### src/rtl/fifo_arb_pkg.sv
// Shared types for the FIFO write-port arbiter: arbiter state and pointer-width helper.
// No timing content; pure declarations.
package fifo_arb_pkg;

  typedef enum logic [0:0] {
    IDLE  = 1'b0,
    BURST = 1'b1
  } arb_state_e;

  function automatic int ptr_w(input int n);
    return (n > 1) ? $clog2(n) : 1;
  endfunction

endpackage

### src/rtl/fifo_wr_arbiter_if.sv
// Producer-bank and FIFO write-side signals shared by the arbiter (slave) and its driver (master).
// Zero-latency accept: a transfer happens on any rising edge with req[i] and gnt[i] both high.
interface fifo_wr_arbiter_if #(
  parameter int nreq  = 4,
  parameter int dwith = 8
);

  logic [nreq-1:0]       req;
  logic [nreq*dwith-1:0] req_data;
  logic [nreq-1:0]       gnt;
  logic                  fifo_we;
  logic [dwith-1:0]      fifo_din;
  logic                  fifo_full;
  logic                  rd_fire;

  modport master (
    output req, req_data, fifo_full, rd_fire,
    input  gnt, fifo_we, fifo_din
  );

  modport slave (
    input  req, req_data, fifo_full, rd_fire,
    output gnt, fifo_we, fifo_din
  );

endinterface

### src/rtl/rr_pick.sv
// Rotating-priority encoder: first set req bit scanning upward from start, wrapping modulo nreq.
// Purely combinational; no backpressure.
module rr_pick
  import fifo_arb_pkg::*;
#(
  parameter int nreq = 4
) (
  input  logic [nreq-1:0]          req,
  input  logic [ptr_w(nreq)-1:0]   start,
  output logic                     vld,
  output logic [ptr_w(nreq)-1:0]   idx
);

  localparam int PW = ptr_w(nreq);

  logic [2*nreq-1:0] dbl;
  logic [nreq-1:0]   rot;
  logic [PW-1:0]     off;
  logic [PW:0]       sum;

  // Rotate so bit 0 is req[start]; the lowest set bit of rot is the winner's offset.
  always_comb begin
    dbl = {req, req};
    rot = nreq'(dbl >> start);
    vld = 1'b0;
    off = '0;
    for (int i = nreq - 1; i >= 0; i--) begin
      if (rot[i]) begin
        vld = 1'b1;
        off = PW'(i);
      end
    end
    sum = {1'b0, start} + {1'b0, off};
    idx = (sum >= (PW+1)'(nreq)) ? PW'(sum - (PW+1)'(nreq)) : sum[PW-1:0];
  end

endmodule

### src/rtl/fifo_wr_arbiter.sv
// Round-robin arbiter sharing one FIFO write port among nreq producers, with per-owner burst limit and level tracking.
// Zero-cycle accept (gnt is combinational); fifo_full forces gnt low and freezes arbitration state.
module fifo_wr_arbiter
  import fifo_arb_pkg::*;
#(
  parameter int nreq      = 4,
  parameter int dwith     = 8,
  parameter int dsize     = 8,
  parameter int max_burst = 2,
  parameter int af_thresh = 6
) (
  input  logic                      clk,
  input  logic                      nrst,
  fifo_wr_arbiter_if.slave          bus,
  output logic [$clog2(dsize):0]    level,
  output logic                      almost_full,
  output logic [ptr_w(nreq)-1:0]    owner
);

  localparam int PW = ptr_w(nreq);
  localparam int LW = $clog2(dsize) + 1;
  localparam int CW = $clog2(max_burst + 1);

  arb_state_e     state_q, state_d;
  logic [PW-1:0]  rr_ptr_q, rr_ptr_d;
  logic [PW-1:0]  owner_q, owner_d;
  logic [CW-1:0]  burst_cnt_q, burst_cnt_d;
  logic [LW-1:0]  level_q, level_d;
  logic           af_q, af_d;

  logic [nreq-1:0]  gnt_c;
  logic [nreq-1:0]  gnt;
  logic             take_new;
  logic [PW-1:0]    pick_start;
  logic [PW-1:0]    pick_idx;
  logic             pick_vld;
  logic             fifo_we;
  logic [dwith-1:0] fifo_din;

  function automatic logic [PW-1:0] wrap_inc(input logic [PW-1:0] x);
    return (x == PW'(nreq - 1)) ? '0 : x + 1'b1;
  endfunction

  // When a burst owner drops req, the search restarts just past it in the same cycle.
  assign pick_start = (state_q == BURST) ? wrap_inc(owner_q) : rr_ptr_q;

  rr_pick #(
    .nreq (nreq)
  ) u_pick (
    .req   (bus.req),
    .start (pick_start),
    .vld   (pick_vld),
    .idx   (pick_idx)
  );

  always_comb begin
    state_d     = state_q;
    rr_ptr_d    = rr_ptr_q;
    owner_d     = owner_q;
    burst_cnt_d = burst_cnt_q;
    gnt_c       = '0;
    take_new    = 1'b0;

    if (!bus.fifo_full) begin
      if (state_q == BURST) begin
        if (bus.req[owner_q]) begin
          gnt_c[owner_q] = 1'b1;
          burst_cnt_d    = burst_cnt_q + 1'b1;
          if (burst_cnt_d == CW'(max_burst)) begin
            rr_ptr_d = wrap_inc(owner_q);
            state_d  = IDLE;
          end
        end else begin
          rr_ptr_d = wrap_inc(owner_q);
          state_d  = IDLE;
          take_new = 1'b1;
        end
      end else begin
        take_new = 1'b1;
      end

      if (take_new && pick_vld) begin
        gnt_c[pick_idx] = 1'b1;
        owner_d         = pick_idx;
        burst_cnt_d     = CW'(1);
        if (max_burst == 1) begin
          rr_ptr_d = wrap_inc(pick_idx);
          state_d  = IDLE;
        end else begin
          state_d  = BURST;
        end
      end
    end
  end

  // Grants must be silent while reset is held, even though the state already reads IDLE.
  assign gnt     = nrst ? gnt_c : '0;
  assign fifo_we = |(gnt & bus.req);

  always_comb begin
    fifo_din = '0;
    for (int i = 0; i < nreq; i++) begin
      if (gnt[i]) begin
        fifo_din = bus.req_data[i*dwith +: dwith];
      end
    end
  end

  always_comb begin
    level_d = level_q;
    if (fifo_we && !bus.rd_fire && (level_q != LW'(dsize))) begin
      level_d = level_q + 1'b1;
    end else if (bus.rd_fire && !fifo_we && (level_q != '0)) begin
      level_d = level_q - 1'b1;
    end
    af_d = (level_d >= LW'(af_thresh));
  end

  always_ff @(posedge clk or negedge nrst) begin
    if (!nrst) begin
      state_q     <= IDLE;
      rr_ptr_q    <= '0;
      owner_q     <= '0;
      burst_cnt_q <= '0;
      level_q     <= '0;
      af_q        <= 1'b0;
    end else begin
      state_q     <= state_d;
      rr_ptr_q    <= rr_ptr_d;
      owner_q     <= owner_d;
      burst_cnt_q <= burst_cnt_d;
      level_q     <= level_d;
      af_q        <= af_d;
    end
  end

  assign bus.gnt      = gnt;
  assign bus.fifo_we  = fifo_we;
  assign bus.fifo_din = fifo_din;
  assign level        = level_q;
  assign almost_full  = af_q;
  assign owner        = owner_q;

endmodule

### src/flat_wrapper.sv
// flat-port wrapper written by rule: the top's interface ports become plain ports
module fifo_wr_arbiter_flat import fifo_arb_pkg::*;
#(
  parameter int nreq      = 4,
  parameter int dwith     = 8,
  parameter int dsize     = 8,
  parameter int max_burst = 2,
  parameter int af_thresh = 6
)
  (clk, nrst, level, almost_full, owner, bus_req, bus_req_data, bus_fifo_full, bus_rd_fire, bus_gnt, bus_fifo_we, bus_fifo_din);
  fifo_wr_arbiter_if #(.nreq(nreq), .dwith(dwith)) bus_i ();
  input  logic clk;
  input  logic nrst;
  output logic [$clog2(dsize):0] level;
  output logic almost_full;
  output logic [ptr_w(nreq)-1:0] owner;
  input wire logic [$bits(bus_i.req)-1:0] bus_req;
  input wire logic [$bits(bus_i.req_data)-1:0] bus_req_data;
  input wire logic [$bits(bus_i.fifo_full)-1:0] bus_fifo_full;
  input wire logic [$bits(bus_i.rd_fire)-1:0] bus_rd_fire;
  output wire logic [$bits(bus_i.gnt)-1:0] bus_gnt;
  output wire logic [$bits(bus_i.fifo_we)-1:0] bus_fifo_we;
  output wire logic [$bits(bus_i.fifo_din)-1:0] bus_fifo_din;
  assign bus_i.req = bus_req;
  assign bus_i.req_data = bus_req_data;
  assign bus_i.fifo_full = bus_fifo_full;
  assign bus_i.rd_fire = bus_rd_fire;
  assign bus_gnt = bus_i.gnt;
  assign bus_fifo_we = bus_i.fifo_we;
  assign bus_fifo_din = bus_i.fifo_din;
  fifo_wr_arbiter #(.nreq(nreq), .dwith(dwith), .dsize(dsize), .max_burst(max_burst), .af_thresh(af_thresh)) u_core (.clk(clk), .nrst(nrst), .bus(bus_i), .level(level), .almost_full(almost_full), .owner(owner));
endmodule
### config.mk
export PLATFORM = ihp-sg13g2
export DESIGN_NAME = fifo_wr_arbiter_flat
export DESIGN_NICKNAME = d
export VERILOG_FILES = /design/src/rtl/fifo_arb_pkg.sv /design/src/rtl/fifo_wr_arbiter_if.sv /design/src/rtl/rr_pick.sv /design/src/rtl/fifo_wr_arbiter.sv /design/src/flat_wrapper.sv
export SDC_FILE = /design/constraint.sdc
export NUM_CORES = 1
export LEC_CHECK = 0
export BUFFER_PORTS_ARGS = -buffer_cell sg13g2_buf_2
export CAP_MARGIN = 20
export CORE_ASPECT_RATIO = 1.1
export CORE_MARGIN = 30
export CORE_UTILIZATION = 47
export CTS_CLUSTER_DIAMETER = 30
export DETAILED_ROUTE_END_ITERATION = 8
export GPL_TIMING_DRIVEN = 0
export MAX_ROUTING_LAYER = Metal4
export PLACE_DENSITY = 0.78
export SETUP_SLACK_MARGIN = 0.2
export SYNTH_ARGS = -nofsm -noshare
export SYNTH_HDL_FRONTEND = slang
export SYNTH_SLANG_ARGS = --single-unit
### constraint.sdc
create_clock -name clk -period 2.25 [get_ports clk]
set_clock_uncertainty 0.2 [all_clocks]
set_input_delay 0.5625 -clock clk [delete_from_list [all_inputs] [get_ports clk]]
set_output_delay 0.5625 -clock clk [all_outputs]
set_load 0.02 [all_outputs]
==> flow_metrics.tcl, run 1 <==
set metrics [dict create \
    critPathRequiredTime_ps 1490 \
    yosysSeqAreaShare_pct 22.9 \
    max-cap-violations 0 \
    ys_warn_count 1 \
    synthTopCellsByArea "dfrbpq_1, o21ai_1, mux2_1" \
    critPathKind "input pin to output pin" \
    clkSinkCount 12 \
    io_pins 60 \
    start_kind "input pin" \
    clk_latency_ps 170 \
    timing.final.crit_share_pct 115 \
    grt_max_degree 9 \
    via_per_inst 5.99 \
    synth_area_per_cell_um2 12.2 \
    drc_errors 0 \
    grt_pass1_vias 1770 \
    rr_startpoint "u_core.owner[0]$_DFFE_PN0P_" \
    netlist_area_mm2 0.00257 \
    area_delta_synth_final_pct 44.8 \
    cts_inserted_buffers 3 \
    place_ws_ps -620 \
    fanout_violations 0 \
    period_minus_slack_ps 2590 \
    die_y_um 138 \
    maxSlewHeadroom_pct 90.3 \
    rsz0062_at_grt "true" \
    dpl.hpwl_mm 5.93 \
    max_freq_mhz 387 \
    clk_pin_slew_worst_paths_ps 50 \
    r2r_end "u_core.owner[1]$_DFFE_PN0P_" \
    grt_overflow 0 \
    hp-start "u_core.burst_cnt_q[1]$_DFFE_PN0P_" \
    wl_mm 7.53 \
    vdd_drop_max_mv 3.23 \
    setup_viol 12 \
    hold_viol_final 0 \
    crit_path_max_incr_delay_ps 170 \
    worst_r2r_path_depth 9 \
    violations "negative setup slack" \
    num_rows 20 \
    fp.dieW_um 130 \
    min_path_cells 2 \
    n_tap_cell 0 \
    crit_fanout 7 \
    drt_iter0_drc 191 \
    synth_top_area_share_pct 22.9 \
    wl_per_cell_um 24.5 \
    grt_pass1_wl_mm 11.4 \
    cts-root-buf "buf_4" \
    final_max_slew_viol_count 0 \
    syn_inst 211 \
    totalPowerFinal_mw 1.66 \
    drt_pass1_iterations 4 \
    worstPathArrival_ps 1820 \
    vias 1838 \
    start_util_pct 48.5 \
    cts_tree "done" \
    powerDensity_mw_per_mm2 446 \
    coreArea_mm2 0.00530 \
    antenna_left 0 \
    min_path_type "flip-flop to flip-flop" \
    synth_seq_cells 12 \
    ctsHoldBuffers 0 \
    fin_ws_ps -335 \
    reg2reg_slack_ps 750 \
    grt_use_total_pct 7.47 \
    critical_path.slowest_cell "a221oi_1" \
    nNetsFinal 349 \
    synth_nets 251 \
    min_to "u_core.burst_cnt_q[1]$_DFFE_PN0P_" \
    tightest_slew_ps 244 \
    whs_ps 90.6 \
    synth_cell_types 28 \
    drive_gt1_share_pct 31.9 \
    worstSetupEndpointType "output pin" \
    diodes 0 \
    fillerInstances 288 \
    yosysTopAreaCell "dfrbpq_1" \
    cts_htree_levels 1 \
    path_cells "buf_16 > buf_16 > nor2b_2 > a221oi_1 > a221oi_1 > o21ai_1 > buf_4 > buf_8 > nor3_2 > a22oi_1 > buf_4 > o21ai_1 > buf_2" \
    status "complete, but fails checks" \
    antenna_found_initial 0 \
    place.gp.congestion 0.719 \
    setup_tns_ps -3420 \
    power_leakage_nw 125 \
    die-area_mm2 0.0179 \
    io_buffers 57 \
    clockBufferDepth 2 \
]
==> report_power, final <==
part           switching, mW  internal, mW
Combinational          0.526         0.567
Sequential            0.0529         0.416
Clock                 0.0465        0.0491
==> area by class of cell <==
type,count,area [um2],area share (%)
multi-input cells,163,1750,46.9
clock buffers,3,43.5,1.17
inverters,22,127,3.42
flip-flops and latches,12,593,16.0
repair buffers,93,1010,27.0
plain buffers,14,203,5.47
==> routing by layer <==
metal	track usage, %	share of wire [%]	vias to the layer above	routed length (um)
Metal1	-	-	951	-
Metal2	14.0	52	826	3890
Metal5	-	0	-	0
Metal4	0	5.2	0	395
Metal3	8.16	43	61	3240
==> cells in the final DEF (no fill, tap or decap), types with 4 or more instances in the layout <==
cell type,synthesis,routed
a221oi_1,12,12
mux2_1,14,14
nand3_1,5,5
dfrbpq_1,12,9
nor2_1,13,12
a22oi_1,12,12
and3_1,4,4
inv_1,22,20
buf_1,6,24
buf_4,1,8
and2_1,7,7
buf_2,6,65
nor2b_1,7,4
nand2b_1,11,11
nand2_1,15,15
o21ai_1,31,31
or2_1,5,5
a21o_1,4,4
buf_8,1,10
a21oi_1,7,7
==> cells in the mapped netlist, drive strengths merged <==
library cell,count
o21ai,31
inv,22
nand2,15
buf,14
mux2,14
nor2,13
a221oi,12
a22oi,12
dfrbpq,12
nand2b,11
a21oi,8
and2,7
nor2b,7
nand3,5
or2,5
a21o,4
and3,4
nor3,4
nand3b,3
nor4,3
or3,2
xnor2,2
nand4,1
==> what timing repair did <==
item                                    4_1_cts  5_1_grt
setup buffers                                17        6
endpoints found under the setup margin       13       12
gates resized for setup                      29        9
gates cloned                                  0        0
pin swaps                                    14       12
==> cell families after synthesis <==
logic type / synth area share (%)
and+or+nand+nor: 28.3
DFF: 22.9
muxes: 9.90
xor gates and xnor gates: 1.13
AOI/OAI and AO/OA: 27.8
buffers and inverters: 9.97
==> flip-flops by register name, indices dropped and copies added (netlist names) <==
register / count
u_core.level: 4
u_core.burst_cnt_q: 2
u_core.owner: 2
u_core.rr_ptr_q: 2
u_core.almost_full: 1
u_core.state_q: 1
==> worst max path at each step <==
stage / from / to / slack [ps] / depth (start not counted)
5_1_grt: bus_req[1] / bus_fifo_din[0] / -450 / 13
2_1_floorplan: bus_req[1] / bus_fifo_din[0] / -110 / 8
4_1_cts: bus_req[1] / bus_fifo_din[0] / -280 / 13
3_5_place_dp: bus_req[1] / bus_fifo_din[0] / -620 / 12
3_3_place_gp: nrst / bus_fifo_din[0] / -500 / 9
6_report: bus_req[1] / bus_fifo_din[0] / -340 / 13
==> worst max-delay path: cells and delay by family <==
family	cells	cell delay (ps)
buffers and inverters	6	530
AOI/OAI and AO/OA	5	520
and+or+nand+nor	2	210
==> metrics by stage <==
step / cells / cell area [um2] / utilization [%]
after floorplan: 211 / 2630 / -
after global placement: 268 / 3150 / 59.4
after detailed placement: 281 / 3240 / 61.2
after CTS: 301 / 3610 / 68.1
after global routing: 307 / 3720 / 70.2
final: 307 / 3720 / 70.2
(Power assumes the default switching activity.)
==> inputs of run 2 (changes only) <==
--- a/config.mk
+++ b/config.mk
@@ -5,7 +5,7 @@
 export SDC_FILE = /design/constraint.sdc
 export NUM_CORES = 1
 export LEC_CHECK = 0
-export BUFFER_PORTS_ARGS = -buffer_cell sg13g2_buf_2
+export BUFFER_PORTS_ARGS = -buffer_cell sg13g2_buf_1
 export CAP_MARGIN = 20
 export CORE_ASPECT_RATIO = 1.1
 export CORE_MARGIN = 30
==> run 2 against run 1 <==
The run still ends with negative setup slack unresolved. Critical endpoint is now u_core.rr_ptr_q[1]$_DFFE_PN0P_. First-iteration DRC count fell by 42%. Sequential share of layout area fell by 0.63 points. Highest routed layer unchanged. Largest cell class unchanged. Fmax fell by 5.3%.
==> flow_metrics.tcl, run 2 (synthesis gave the netlist of run 1 again) <==
set metrics [dict create \
    io_buffers 57 \
    setup_viol 13 \
    drc_errors 0 \
    antenna_found_initial 0 \
    rr_startpoint "u_core.owner[1]$_DFFE_PN0P_" \
    powerDensity_mw_per_mm2 498 \
    drive_gt1_share_pct 17.9 \
    ctsHoldBuffers 0 \
    clockBufferDepth 2 \
    fp.dieW_um 130 \
    cp_common_cell "buf_1" \
    rsz0062_at_grt "true" \
    crit_fanout 5 \
    drt_iter0_drc 110 \
    design_area_mm2 0.00387 \
    die-area_mm2 0.0179 \
    power_leakage_nw 121 \
    fillerInstances 256 \
    placed_area_mm2 0.00314 \
    place.gp.congestion 0.724 \
    clk_pin_slew_worst_paths_ps 40 \
    multi_input_area_mm2 0.00175 \
    cts_htree_levels 1 \
    fanout_violations 0 \
    crit_path_max_incr_delay_ps 190 \
    grt_pass1_wl_mm 12.1 \
    start_util_pct 48.5 \
    grt_pass1_vias 1809 \
    n_tap_cell 0 \
    max-cap-violations 0 \
    hp-start "u_core.burst_cnt_q[1]$_DFFE_PN0P_" \
    final-instance-count-excl-fill 335 \
    path_buf_inv 29 \
    wl_mm 8.52 \
    final_max_slew_viol_count 0 \
    cts_inserted_buffers 3 \
    regArea_um2 593 \
    antenna_left 0 \
    fin_ws_ps -480 \
    period_minus_slack_ps 2730 \
    critical_path.slowest_cell "dfrbpq_2" \
    setup_tns_ps -4390 \
    violations "negative setup slack" \
    wl_per_cell_um 25.4 \
    final_common_cell "buf_1" \
    totalPowerFinal_mw 1.93 \
    largest_reg_flops 4 \
    layout_common_cells "buf_1, o21ai_1, buf_2, inv_1, nand2_1" \
    place_ws_ps -689 \
    critPathKind "flip-flop to flip-flop" \
    whs_ps 87.8 \
    post-place-cells 281 \
    worstPathArrival_ps 2570 \
    cts_tree "done" \
    critPathRequiredTime_ps 2090 \
    setup.worst_path.start "u_core.owner[1]$_DFFE_PN0P_" \
    timing.final.crit_share_pct 121 \
    grt_max_degree 9 \
    die_y_um 138 \
    clkSinkCount 12 \
    coreArea_mm2 0.00530 \
    grt_overflow 0 \
    final_util_pct 73.0 \
    io_pins 60 \
    diodes 0 \
    min_path_type "flip-flop to flip-flop" \
    dpl.hpwl_mm 5.93 \
    cp_top_family "buffers and inverters" \
    area_delta_synth_final_pct 50.7 \
    tightest_slew_ps 235 \
    drt_pass1_iterations 4 \
    grt_use_total_pct 7.97 \
    cts-root-buf "buf_4" \
    vias 2028 \
    nNetsFinal 377 \
    via_per_inst 6.05 \
    num_rows 20 \
    start_kind "flip-flop" \
    hold_viol_final 0 \
    status "complete, but fails checks" \
    maxSlewHeadroom_pct 90.6 \
    worstSetupEndpointType "flip-flop" \
    vdd_drop_max_mv 8.96 \
    clk_latency_ps 170 \
    max_freq_mhz 366 \
]
-- run 2: cell types whose count changed in the layout (fill, tap and decap cells not counted), sizes merged --
| cell | change |
|---|---|
| buf | +28 |
-- run 2: final timing paths --
check                                                    endpoint  slack (ps)  cells past startpoint
worst min register to register  u_core.burst_cnt_q[1]$_DFFE_PN0P_          90                      2
max in group asynchronous       u_core.burst_cnt_q[1]$_DFFE_PN0P_        1290                      2
worst max register to register     u_core.rr_ptr_q[1]$_DFFE_PN0P_        -480                     31
worst max-delay path               u_core.rr_ptr_q[1]$_DFFE_PN0P_        -480                     31
min in group asynchronous               u_core.level[1]$_DFF_PN0_         500                      2
worst min-delay path            u_core.burst_cnt_q[1]$_DFFE_PN0P_          90                      2
-- run 2: worst register-to-register path: cells and delay by family, from the launching register on --
family          cells  stage delay (ps)
xor+xnor            1              110
compound gates      1               80
flops               1              190
buf+inv            29             2020
-- run 2: per-layer routing --
| metal | wire length, um | vias up | global-route usage [%] |
|---|---|---|---|
| Metal4 | 549 | 0 | 0.275 |
| Metal3 | 3410 | 90 | 8.16 |
| Metal5 | 0 | - | - |
| Metal1 | - | 1005 | - |
| Metal2 | 4560 | 933 | 15.4 |
-- run 2: cell type report --
cell class	count	share of cell area [%]
Multi-Input combinational cell	163	45.1
Sequential cell	12	15.3
Timing Repair Buffer	121	30.2
Buffer	14	5.06
Clock buffer	3	1.13
Inverter	22	3.14
-- run 2: power by group --
part | switching (mW) | internal (mW) | total [mW]
sequential | 0.0557 | 0.417 | 0.472
combinational | 0.643 | 0.717 | 1.36
clock | 0.0438 | 0.0490 | 0.0930
total | 0.743 | 1.18 | 1.93
-- run 2: timing repair --
action,4_1_cts,5_1_grt
gates resized for setup,50,13
cloned,0,0
pin swaps,13,7
setup buffers,42,9
endpoints found under the hold margin,0,0
setup endpoints to repair,13,14
==> inputs of run 3 (changes only) <==
--- a/config.mk
+++ b/config.mk
@@ -9,12 +9,12 @@
 export CAP_MARGIN = 20
 export CORE_ASPECT_RATIO = 1.1
 export CORE_MARGIN = 30
-export CORE_UTILIZATION = 47
+export CORE_UTILIZATION = 48
 export CTS_CLUSTER_DIAMETER = 30
 export DETAILED_ROUTE_END_ITERATION = 8
 export GPL_TIMING_DRIVEN = 0
 export MAX_ROUTING_LAYER = Metal4
-export PLACE_DENSITY = 0.78
+export PLACE_DENSITY = 0.76
 export SETUP_SLACK_MARGIN = 0.2
 export SYNTH_ARGS = -nofsm -noshare
 export SYNTH_HDL_FRONTEND = slang
==> constraint.sdc (replaced) <==
create_clock -name clk -period 3.3 [get_ports clk]
set_clock_uncertainty 0.2 [all_clocks]
set_input_delay 0.825 -clock clk [delete_from_list [all_inputs] [get_ports clk]]
set_output_delay 0.825 -clock clk [all_outputs]
set_load 0.02 [all_outputs]
==> run 3 against run 2 <==
The flow now finishes without violations. Clock power shrank 34%. Register-to-register slack better by 2100 ps. Routed wire length decreased by 17%. Critical path type is now input pin to output pin.
==> flow_metrics.tcl, run 3 (synthesis gave the netlist of run 1 again) <==
set metrics [dict create \
    grt_overflow 0 \
    grtUsagemetal3_pct 7.96 \
    hold_viol_final 0 \
    place.gp.congestion 0.714 \
    wl_per_cell_um 23.9 \
    final_util_pct 66.1 \
    diodes 0 \
    drt_iter0_drc 94 \
    layout_common_cells "buf_1, o21ai_1, inv_1, buf_2, nand2_1" \
    clk_pin_slew_worst_paths_ps 40 \
    worstPathArrival_ps 2110 \
    ctsHoldBuffers 0 \
    worst_r2r_path_depth 9 \
    grt-busiest-layer "Metal2" \
    antenna_left 0 \
    coreArea_mm2 0.00523 \
    power_leakage_nw 133 \
    critPathKind "input pin to output pin" \
    final_max_slew_viol_count 0 \
    worstSetupEndpointType "output pin" \
    area_delta_synth_final_pct 34.6 \
    io_pins 60 \
    drive_gt1_share_pct 13.9 \
    critPathRequiredTime_ps 2270 \
    cts-root-buf "buf_4" \
    gr-usage-metal4_pct 0 \
    nNetsFinal 336 \
    grt_pass1_wl_mm 10.7 \
    period_minus_slack_ps 3140 \
    rsz0062_at_grt "true" \
    setup_viol 0 \
    fanout_violations 0 \
    grt_use_total_pct 7.31 \
    crit_fanout 8 \
    clockBufferDepth 2 \
    cts_tree "done" \
    vdd_drop_max_mv 5.30 \
    max_freq_mhz 319 \
    grt_pass1_vias 1714 \
    clk_latency_ps 170 \
    n_tap_cell 0 \
    cts_inserted_buffers 3 \
    io_buffers 57 \
    final_common_cell "buf_1" \
    setup_tns_ps 0 \
    min_path_cells 2 \
    timing.final.crit_share_pct 95.0 \
    num_rows 20 \
    cts_htree_levels 1 \
    antenna_found_initial 0 \
    final-instance-count-excl-fill 294 \
    start_util_pct 49.1 \
    die_y_um 137 \
    totalPowerFinal_mw 1.03 \
    maxSlewHeadroom_pct 87.4 \
    rr_startpoint "u_core.owner[0]$_DFFE_PN0P_" \
    grt_max_degree 9 \
    tightest_slew_ps 316 \
    hp-start "u_core.burst_cnt_q[1]$_DFFE_PN0P_" \
    vias 1697 \
    wl_mm 7.04 \
    powerDensity_mw_per_mm2 298 \
    whs_ps 98.0 \
    drt_pass1_iterations 4 \
    min_path_type "flip-flop to flip-flop" \
    status "finished clean" \
    max-cap-violations 0 \
    start_kind "input pin" \
    drc_errors 0 \
    dpl.hpwl_mm 5.85 \
    largest_reg_flops 4 \
    r2r_end "u_core.owner[1]$_DFFE_PN0P_" \
    grtUsagemetal2_pct 13.7 \
    min_to "u_core.burst_cnt_q[1]$_DFFE_PN0P_" \
    fp.dieW_um 130 \
    clkSinkCount 12 \
    post-place-cells 281 \
    via_per_inst 5.77 \
    reg2reg_slack_ps 1660 \
    die-area_mm2 0.0177 \
]
## run 3: cell types whose count changed in the layout (fill, tap and decap cells not counted), moves of 2 or more
cell	change
buf_1	-25
buf_4	-2
buf_2	-10
dfrbpq_1	+3
dfrbpq_2	-3
buf_8	-3
## run 3: per-layer routing
layer | wire, um | part of all wire, % | vias up
Metal5 | 0 | 0 | -
Metal2 | 3920 | 56 | 738
Metal3 | 2980 | 42 | 37
Metal4 | 137 | 1.9 | 0
Metal1 | - | - | 922
## run 3: worst max path at each step
stage,slack [ps],startpoint,cells after the start,end
after global routing,50,bus_req[1],12,bus_fifo_din[3]
after CTS,150,bus_req[1],12,bus_fifo_din[3]
after global placement,-110,nrst,9,bus_fifo_din[3]
after floorplan,340,bus_req[2],9,bus_fifo_din[0]
after detailed placement,-120,nrst,10,bus_fifo_din[3]
final,160,bus_req[0],11,bus_fifo_din[3]
## run 3: through the flow
stage          setup slack (ps)  instance area, um2
6_report                    164                3460
5_1_grt                    54.2                3460
4_1_cts                     153                3310
3_5_place_dp               -115                3080
3_3_place_gp               -114                2980
2_1_floorplan               336                2570
## run 3: area by class of cell
cell class | count | area, um2
repair buffers | 80 | 760
clock buffers | 3 | 43.5
inverters | 22 | 120
flip-flops and latches | 12 | 588
multi-input cells | 163 | 1760
fillers | 284 | 1770
plain buffers | 14 | 189
## run 3: repair_timing
item,in CTS,in global routing
setup buffers,7,3
gates resized for setup,26,16
endpoints found under the setup margin,12,12
pin swaps,10,9
## run 3: worst max-delay path, cell delays in order
cell and delay (ps):
buf_1 120, mux2_1 160, and2_1 80, buf_1 80, buf_2 120, or2_1 160, nor4_2 170, buf_2 140
a221oi_1 90, o21ai_1 60, buf_2 120
## run 3: report_power, final
group          internal [mW]  total, mW  switching, mW
clock                 0.0334     0.0611         0.0276
sequential             0.281      0.316         0.0355
combinational          0.316      0.653          0.337
